[src/rtl/keypad_scanner_if.sv]
// Keypad scanner signal bundle: matrix rows/columns plus the decoded key output strobe.
// master = scanner side, slave = keypad matrix / key consumer side.
interface keypad_scanner_if;
    logic [3:0] rows;
    logic [3:0] cols;
    logic [3:0] key;
    logic       key_valid;
    logic       key_held;

    modport master (
        input  rows,
        output cols,
        output key,
        output key_valid,
        output key_held
    );

    modport slave (
        output rows,
        input  cols,
        input  key,
        input  key_valid,
        input  key_held
    );
endinterface

[src/rtl/keypad_scanner.sv]
// 4x4 active-low keypad scanner: row sync, column scan, debounce FSM, one key_valid per press.
// Optional auto-repeat of a held key when KEYPAD_AUTOREPEAT_EN is defined.
module keypad_scanner #(
    parameter int unsigned SCAN_DIV       = 1000,
    parameter int unsigned DEBOUNCE_SCANS = 4,
    parameter int unsigned REPEAT_SCANS   = 64
) (
    input  logic              clk,
    input  logic              reset,
    keypad_scanner_if.master  kp
);

    localparam int unsigned SW = $clog2(SCAN_DIV);
    localparam int unsigned CW = $clog2(DEBOUNCE_SCANS + 1);

    if (SCAN_DIV < 4 || DEBOUNCE_SCANS < 1 || REPEAT_SCANS < 1) begin : g_bad_params
        $error("keypad_scanner: illegal parameter values");
    end

    typedef enum logic [1:0] {IDLE, DEBOUNCE, PRESSED, RELEASE} state_t;

    logic [3:0]    rows_meta, rows_sync;
    logic [SW-1:0] slot_cnt;
    logic [1:0]    col;
    logic          slot_end, scan_end;

    logic [3:0]    lows;
    logic [2:0]    col_n;
    logic [1:0]    col_row;
    logic [2:0]    tot;
    logic [1:0]    tot_sat;
    logic [1:0]    acc_n;
    logic [3:0]    acc_code, new_code;
    logic          res_none, res_single;

    state_t        state_q, state_n;
    logic [CW-1:0] cnt_q, cnt_n;
    logic [3:0]    cand_q, cand_n;
    logic [3:0]    key_q, key_n;
    logic          valid_q, valid_n;

    function automatic logic [3:0] key_code(input logic [1:0] r, input logic [1:0] c);
        logic [3:0] code;
        case ({r, c})
            4'b00_00: code = 4'd1;
            4'b00_01: code = 4'd2;
            4'b00_10: code = 4'd3;
            4'b00_11: code = 4'd10;
            4'b01_00: code = 4'd4;
            4'b01_01: code = 4'd5;
            4'b01_10: code = 4'd6;
            4'b01_11: code = 4'd11;
            4'b10_00: code = 4'd7;
            4'b10_01: code = 4'd8;
            4'b10_10: code = 4'd9;
            4'b10_11: code = 4'd12;
            4'b11_00: code = 4'd14;
            4'b11_01: code = 4'd0;
            4'b11_10: code = 4'd15;
            default:  code = 4'd13;
        endcase
        return code;
    endfunction

    always_ff @(posedge clk or posedge reset) begin
        if (reset) begin
            rows_meta <= '1;
            rows_sync <= '1;
        end else begin
            rows_meta <= kp.rows;
            rows_sync <= rows_meta;
        end
    end

    assign slot_end = (slot_cnt == SW'(SCAN_DIV - 1));
    assign scan_end = slot_end && (col == 2'd3);

    always_ff @(posedge clk or posedge reset) begin
        if (reset) begin
            slot_cnt <= '0;
            col      <= '0;
        end else if (slot_end) begin
            slot_cnt <= '0;
            col      <= col + 2'd1;
        end else begin
            slot_cnt <= slot_cnt + SW'(1);
        end
    end

    assign kp.cols = ~(4'b0001 << col);

    // Contacts are tallied across the four column slots; the tally saturates at 2 (= MULTI).
    always_comb begin
        lows    = ~rows_sync;
        col_n   = {2'b00, lows[0]} + {2'b00, lows[1]} + {2'b00, lows[2]} + {2'b00, lows[3]};
        col_row = '0;
        for (int unsigned i = 0; i < 4; i++) begin
            if (lows[i]) col_row = 2'(i);
        end
        tot      = {1'b0, acc_n} + col_n;
        tot_sat  = (tot >= 3'd2) ? 2'd2 : tot[1:0];
        new_code = (col_n == 3'd1) ? key_code(col_row, col) : acc_code;
        res_none   = (tot == 3'd0);
        res_single = (tot == 3'd1);
    end

    always_ff @(posedge clk or posedge reset) begin
        if (reset) begin
            acc_n    <= '0;
            acc_code <= '0;
        end else if (slot_end) begin
            acc_n    <= (col == 2'd3) ? 2'd0 : tot_sat;
            acc_code <= new_code;
        end
    end

`ifdef KEYPAD_AUTOREPEAT_EN
    localparam int unsigned RW = $clog2(REPEAT_SCANS + 1);
    logic [RW-1:0] rep_q, rep_n;

    always_ff @(posedge clk or posedge reset) begin
        if (reset) rep_q <= '0;
        else       rep_q <= rep_n;
    end
`endif

    always_ff @(posedge clk or posedge reset) begin
        if (reset) begin
            state_q <= IDLE;
            cnt_q   <= '0;
            cand_q  <= '0;
            key_q   <= '0;
            valid_q <= 1'b0;
        end else begin
            state_q <= state_n;
            cnt_q   <= cnt_n;
            cand_q  <= cand_n;
            key_q   <= key_n;
            valid_q <= valid_n;
        end
    end

    always_comb begin
        state_n = state_q;
        cnt_n   = cnt_q;
        cand_n  = cand_q;
        key_n   = key_q;
        valid_n = 1'b0;
`ifdef KEYPAD_AUTOREPEAT_EN
        rep_n   = rep_q;
`endif
        if (scan_end) begin
            case (state_q)
                IDLE: begin
                    if (res_single) begin
                        cand_n = new_code;
                        if (DEBOUNCE_SCANS == 1) begin
                            key_n   = new_code;
                            valid_n = 1'b1;
                            state_n = PRESSED;
                            cnt_n   = '0;
`ifdef KEYPAD_AUTOREPEAT_EN
                            rep_n   = '0;
`endif
                        end else begin
                            state_n = DEBOUNCE;
                            cnt_n   = CW'(1);
                        end
                    end
                end
                DEBOUNCE: begin
                    if (res_single && new_code == cand_q) begin
                        if (cnt_q == CW'(DEBOUNCE_SCANS - 1)) begin
                            key_n   = cand_q;
                            valid_n = 1'b1;
                            state_n = PRESSED;
                            cnt_n   = '0;
`ifdef KEYPAD_AUTOREPEAT_EN
                            rep_n   = '0;
`endif
                        end else begin
                            cnt_n = cnt_q + CW'(1);
                        end
                    end else begin
                        state_n = IDLE;
                        cnt_n   = '0;
                    end
                end
                PRESSED: begin
                    if (res_none) begin
                        state_n = (DEBOUNCE_SCANS == 1) ? IDLE : RELEASE;
                        cnt_n   = (DEBOUNCE_SCANS == 1) ? CW'(0) : CW'(1);
                    end
`ifdef KEYPAD_AUTOREPEAT_EN
                    else if (res_single && new_code == key_q) begin
                        if (rep_q == RW'(REPEAT_SCANS - 1)) begin
                            valid_n = 1'b1;
                            rep_n   = '0;
                        end else begin
                            rep_n = rep_q + RW'(1);
                        end
                    end else begin
                        rep_n = '0;
                    end
`endif
                end
                RELEASE: begin
                    if (res_none) begin
                        if (cnt_q == CW'(DEBOUNCE_SCANS - 1)) begin
                            state_n = IDLE;
                            cnt_n   = '0;
                        end else begin
                            cnt_n = cnt_q + CW'(1);
                        end
                    end else begin
                        state_n = PRESSED;
                        cnt_n   = '0;
`ifdef KEYPAD_AUTOREPEAT_EN
                        rep_n   = '0;
`endif
                    end
                end
                default: begin
                    state_n = IDLE;
                    cnt_n   = '0;
                end
            endcase
        end
    end

    assign kp.key       = key_q;
    assign kp.key_valid = valid_q;
    assign kp.key_held  = (state_q == PRESSED) || (state_q == RELEASE);

endmodule

[src/flat_wrapper.sv]
// flat-port wrapper written by rule: the top's interface ports become plain ports
module keypad_scanner_flat 
#(
    parameter int unsigned SCAN_DIV       = 1000,
    parameter int unsigned DEBOUNCE_SCANS = 4,
    parameter int unsigned REPEAT_SCANS   = 64
)
  (clk, reset, kp_rows, kp_cols, kp_key, kp_key_valid, kp_key_held);
  keypad_scanner_if kp_i ();
  input  logic clk;
  input  logic reset;
  input wire logic [$bits(kp_i.rows)-1:0] kp_rows;
  output wire logic [$bits(kp_i.cols)-1:0] kp_cols;
  output wire logic [$bits(kp_i.key)-1:0] kp_key;
  output wire logic [$bits(kp_i.key_valid)-1:0] kp_key_valid;
  output wire logic [$bits(kp_i.key_held)-1:0] kp_key_held;
  assign kp_i.rows = kp_rows;
  assign kp_cols = kp_i.cols;
  assign kp_key = kp_i.key;
  assign kp_key_valid = kp_i.key_valid;
  assign kp_key_held = kp_i.key_held;
  keypad_scanner #(.SCAN_DIV(SCAN_DIV), .DEBOUNCE_SCANS(DEBOUNCE_SCANS), .REPEAT_SCANS(REPEAT_SCANS)) u_core (.clk(clk), .reset(reset), .kp(kp_i));
endmodule
[config.mk]
export PLATFORM = ihp-sg13g2
export DESIGN_NAME = keypad_scanner_flat
export DESIGN_NICKNAME = d
export VERILOG_FILES = /design/src/rtl/keypad_scanner_if.sv /design/src/rtl/keypad_scanner.sv /design/src/flat_wrapper.sv
export SDC_FILE = /design/constraint.sdc
export NUM_CORES = 1
export LEC_CHECK = 0
export BUFFER_PORTS_ARGS = -buffer_cell sg13g2_buf_4
export CAP_MARGIN = 10
export CORE_UTILIZATION = 56
export DETAILED_ROUTE_END_ITERATION = 7
export GPL_TIMING_DRIVEN = 0
export PLACE_DENSITY = 0.81
export SYNTH_ARGS = -nofsm -noshare
export SYNTH_HDL_FRONTEND = slang
export SYNTH_SLANG_ARGS = --single-unit
[constraint.sdc]
create_clock -name clk -period 3.13 [get_ports clk]
set_input_delay 0.1565 -clock clk [delete_from_list [all_inputs] [get_ports clk]]
set_output_delay 0.1565 -clock clk [all_outputs]
set_load 0.01 [all_outputs]
# Word level (Yosys, flattened, before mapping)

Memory sizes are Yosys's and may differ from the RTL's.
Index checks and enable logic that the tools add are counted.

Input port bits: 6
Register bits: 40
Word-level logic and storage cells: 69
Memories kept: 1
ROM bits: 64

Equality and inequality tests: 13
Mux-type cells: 24
Reduce and logical (&&, ||, !) cells: 9
Shift operators: 1
Order comparisons: 1
Bitwise logic cells: 2
$add $sub $neg: 7

Memory list:

| memory           | depth | bits a word | rd ports | clocked after Yosys merged registers in | write ports | line                 | RTL |
|---|---|---|---|---|---|---|---|
| (name not given) | 16    | 4           | 1        | 0                                       | 0           | keypad_scanner.sv:44 | `case ({r, c})` |

Operator list:

| operator                                                              | number |
|---|---|
| 2-bit two-way mux                                                     | 10 |
| 3-bit two-way mux                                                     | 5 |
| 3-bit one-hot mux with 4 select lines                                 | 1 |
| 10-bit by 1-bit adder with 10-bit output, second input constant       | 1 |
| 10-bit equality test, second input constant                           | 1 |
| 10-bit two-way mux                                                    | 1 |
| 4-bit NOT                                                             | 2 |
| 2-bit one-hot mux with 4 select lines                                 | 1 |
| 3-bit by 1-bit adder with 3-bit output                                | 2 |
| 2-bit equality test, second input constant                            | 3 |
| 3-bit by 1-bit equality test with 1-bit output, second input constant | 2 |
| 3-bit != test, second input constant                                  | 2 |
| 3-bit AND reduction                                                   | 2 |
| 1-bit two-way mux                                                     | 5 |
| 5-bit AND reduction                                                   | 1 |
| 4-bit equality test                                                   | 1 |
| 4-bit two-way mux                                                     | 1 |
| 2-bit by 1-bit != test with 1-bit output, second input constant       | 2 |
| 4-bit AND reduction                                                   | 1 |
| 1-bit by 2-bit left shift with 4-bit output, first input constant     | 1 |
| 2-bit by 3-bit adder with 3-bit output                                | 1 |
| 3-bit by 1-bit adder with 3-bit output, second input constant         | 1 |
| 3-bit by 2-bit equality test with 1-bit output, second input constant | 1 |
| 3-bit by 2-bit >= comparator with 1-bit output, second input constant | 1 |
| 7 further kinds                                                       | 8 |

# Longest topological paths before layout

Depth in word-level cells: 11
Gate-level depth with buffers: 10

# Worst setup path after synthesis

Ideal clock, no wire load.

Path type: reg2reg
Start: register u_core.slot_cnt[5]
End: register u_core.key_q[0] (netlist: u_core.kp.key[0])
Buffers on the path: 3
Path slack: 1.652 ns
Required time: 3.008 ns
Stages on the path, launching flop included: 11
Data arrival time: 1.356 ns
Clock period less this slack: 1.478 ns
Cells stage by stage: dfrbpq_1 > nand3_1 > nor4_2 > and2_1 > buf_8 > and3_1 > buf_8 > and3_1 > and4_1 > buf_4 > mux2_1

Word-level cells in the longest chain between the ends: 3

RTL lines:

| item                                 | line                  | RTL |
|---|---|---|
| from (decl)                          | keypad_scanner.sv:23  | `logic [SW-1:0] slot_cnt;` |
| from (signal assigned)               | keypad_scanner.sv:86  | `slot_cnt <= slot_cnt + SW'(1);` |
| 10-bit equality test                 | keypad_scanner.sv:75  | `assign slot_end = (slot_cnt == SW'(SCAN_DIV - 1));` |
| 1-bit logical AND                    | keypad_scanner.sv:76  | `assign scan_end = slot_end && (col == 2'd3);` |
| 4-bit AND reduction (no source line) | --                    |  |
| to (signal assigned)                 | keypad_scanner.sv:138 | `key_q <= key_n;` |
| to (decl)                            | keypad_scanner.sv:39  | `logic [3:0] key_q, key_n;` |

No other way between the ends.
A chain may end at the register's enable or synchronous reset.

# Final worst setup path

Start: register u_core.rows_sync[2]
End: register u_core.cnt_q[1]

Word-level cells in the longest chain between the ends: 9

RTL lines:

| item                                                                                           | line                  | RTL |
|---|---|---|
| from (decl)                                                                                    | keypad_scanner.sv:22  | `logic [3:0] rows_meta, rows_sync;` |
| from (signal assigned)                                                                         | keypad_scanner.sv:71  | `rows_sync <= rows_meta;` |
| 4-bit NOT (*)                                                                                  | keypad_scanner.sv:94  | `lows = ~rows_sync;` |
| parallel branches: the longest is 8 deep, another holds 3-bit by 1-bit adder with 3-bit output | --                    |  |
| to (signal assigned)                                                                           | keypad_scanner.sv:136 | `cnt_q <= cnt_n;` |
| to (decl)                                                                                      | keypad_scanner.sv:37  | `logic [CW-1:0] cnt_q, cnt_n;` |

Every way passes the cells marked *.

==> impl_metrics.env <==
export IMPL_num_fill_cells=312
export IMPL_dp_hpwl_um=4000
export IMPL_ctsLongestPathBuffers=2
export IMPL_synth_seq_area_share=0.520
export IMPL_max_cap_violations=0
export IMPL_drive_above_1_share=0.142
export IMPL_syn_instance_count=211
export IMPL_grt_antenna_before_repair=0
export IMPL_cts_root_buf="buf_4"
export IMPL_wl_metal2_um=2950
export IMPL_cts_tree="done"
export IMPL_fmax_mhz=573
export IMPL_synth_area_um2=3760
export IMPL_p_int_mw=0.807
export IMPL_postCtsSetupBuffers=0
export IMPL_die_area_um2=13700
export IMPL_cts_max_level=3
export IMPL_sw_frac_of_total=0.134
export IMPL_r2r_slack_ns=1.39
export IMPL_synth_most_common_cell="dfrbpq_1"
export IMPL_grt_pass1_vias=1453
export IMPL_num_antenna_cells=0
export IMPL_finalCritPeriodShare=0.557
export IMPL_post_drt_via_cell_ratio=6.00
export IMPL_maxSlewHeadroom=0.878
export IMPL_wirelength_um=5100
export IMPL_clock_power_share=0.223
export IMPL_final_hold_viol_count=0
export IMPL_synth_fp_nets=217
export IMPL_metal4_length_um=151
export IMPL_skew_ns=0.00340
export IMPL_ios=16
export IMPL_end_kind="flip-flop"
export IMPL_die_x_um=117
export IMPL_start_kind="flip-flop"
export IMPL_rsz0062_at_grt="no"
export IMPL_max_vdd_ir_drop_uv=1430
export IMPL_drc=0
export IMPL_p_per_area_nw_per_um2=222
export IMPL_combPwrFrac=0.038
export IMPL_dr_pass1_iters=4
export IMPL_grt_pass1_wl_um=8300
export IMPL_wl_per_cell_um=20.7
export IMPL_period_needed_ns=1.74
export IMPL_synth_area_leader_cell="dfrbpq_1"
export IMPL_yosys_top_cells_area="dfrbpq_1 52%, mux2_1 7.2%, o21ai_1 3.6%"
export IMPL_clk_pin_slew_worst_paths_ns=0.04
export IMPL_syn2layout_area_growth_pct=11.4
export IMPL_power_switching_mw=0.125
export IMPL_die_h_um=117
export IMPL_power_frac_seq=0.739
export IMPL_synth_warning_count=1
export IMPL_grtUsageTotal=0.0544
export IMPL_min_path_type="primary input to flip-flop"
export IMPL_clkSinkCount=40
export IMPL_numCtsBuffers=9
export IMPL_routabilityCongestion=0.461
export IMPL_dp_slack_ns=1.40
export IMPL_grt_max_degree=9
export IMPL_grt_overflow_total=0
export IMPL_syn_area_per_cell_um2=17.8
export IMPL_io_buffers=15
export IMPL_setup_slack_ns=1.39
export IMPL_metal3_length_um=2010
export IMPL_fin_nets=254
export IMPL_postCtsResizedCells=0
export IMPL_setup_tns_ns=0
export IMPL_ys_top_cells_by_count="40 x dfrbpq_1, 18 x inv_1, 15 x mux2_1, 15 x o21ai_1, 14 x nand2_1"
export IMPL_synth_cell_types=31
export IMPL_hold_buffers=0
export IMPL_core_area_um2=6480
export IMPL_rows=21
export IMPL_taps=0
export IMPL_drv_fanout=0
export IMPL_crit_type="flip-flop to flip-flop"
export IMPL_cp_required_ns=3.21
export IMPL_start_util=0.581
export IMPL_outcome="completed"
export IMPL_cp_arrival_ns=1.82
export IMPL_synth_top_area_frac=0.520
export IMPL_final_max_slew_viol_count=0
export IMPL_worstMarginPinSlew_ns=0.307
export IMPL_num_vias=1475
export IMPL_ant_nets=0
export IMPL_clk_insertion_delay_late_ns=0.22
export IMPL_synth_ff_type="dfrbpq_1"
export IMPL_drt_iter0_drc=105
export IMPL_ys_ff_latch=40
export IMPL_p_leak_nw=169
export IMPL_setup_viol=0
export IMPL_path_max_fanout=8
==> final timing paths <==
check / startpoint / to / depth (start not counted)
setup / recovery: u_core.rows_sync[2] / u_core.cnt_q[1] / 9
hold / removal: kp_rows[2] / u_core.rows_meta[2] / 2
setup reg to reg: u_core.rows_sync[2] / u_core.cnt_q[1] / 9
hold reg to reg: u_core.rows_meta[3] / u_core.rows_sync[3] / 0
max in group asynchronous: reset / u_core.cand_q[2] / 4
min in group asynchronous: reset / u_core.state_q[1] / 3
==> critical path, stage by stage (launching register included) <==
cell      delay [ns]
dfrbpq_1        0.21
buf_4           0.11
buf_1           0.16
nor2_2          0.09
o21ai_1         0.11
nand2_2         0.15
or3_1           0.18
a221oi_1        0.21
nand3_1         0.25
a221oi_1        0.16
==> state kept, by name, summed over array words and instances (netlist names) <==
signal               flops
u_core.col               2
u_core.kp.key_valid      1
u_core.state_q           2
u_core.slot_cnt         10
u_core.acc_code          4
u_core.kp.key            4
u_core.cand_q            4
u_core.rows_meta         4
u_core.cnt_q             3
u_core.acc_n             2
u_core.rows_sync         4
==> per-stage QoR <==
stage | instances | hold slack [ns] | area [µm²] | utilization | power (mW)
6_report | 246 | 0.0535 | 4190 | 0.647 | 0.932
5_1_grt | 246 | 0.0346 | 4190 | 0.647 | 0.959
4_1_cts | 246 | 0.0473 | 4190 | 0.647 | 0.937
3_5_place_dp | 237 | 0.186 | 4060 | 0.627 | 0.732
3_3_place_gp | 226 | 0.184 | 3980 | 0.615 | 0.730
2_1_floorplan | 211 | 0.184 | 3760 | - | 0.721
==> power groups by stage <==
stage                     Clock, mW  Combinational (mW)  Sequential (mW)
after floorplan                   0              0.0250            0.696
after global placement            0              0.0326            0.697
after detailed placement          0              0.0357            0.697
after CTS                     0.212              0.0358            0.689
after global routing          0.230              0.0400            0.689
final                         0.207              0.0358            0.689
==> placed cells by master, fill, tap and decap left out <==
master,count
and3_1,5
a21o_1,3
buf_1,12
nor4_1,1
xor2_1,7
nor4_2,1
inv_1,18
buf_4,26
nand2_1,14
nor2_1,13
buf_8,2
buf_2,3
a22oi_1,2
mux2_1,15
or2_1,2
nor2_2,1
nand2_2,1
nor3_1,2
dfrbpq_1,40
a21oi_1,7
xnor2_1,9
and2_1,7
nand2b_1,7
nand4_1,6
or3_1,1
nand3_1,10
o21ai_1,15
nor2b_1,8
a221oi_1,6
nor2b_2,1
and4_1,1
==> cell families after synthesis <==
logic type	count (synthesis)	share of synthesized area
AND/OR/NAND/NOR	81	0.198
buffers and inverters	26	0.0554
AO/OA/AOI/OAI	33	0.0920
multiplexers	15	0.0723
XOR/XNOR	16	0.0617
flip-flops	40	0.520
==> layer usage <==
metal,up-vias,share of wire,track usage
Metal1,829,-,-
Metal2,612,0.58,0.154
Metal3,34,0.39,0.0746
Metal4,0,0.030,0
Metal5,-,0,0
==> final cells by class <==
type                            instances  area (µm²)  area share
Buffer                                  8         111      0.0264
Clock buffer                            9         131      0.0312
Inverter                               18        98.0      0.0234
Multi-Input combinational cell        145        1600       0.381
Sequential cell                        40        1960       0.467
Timing Repair Buffer                   26         298      0.0710
Note: power is estimated with default switching activity, not from simulation.
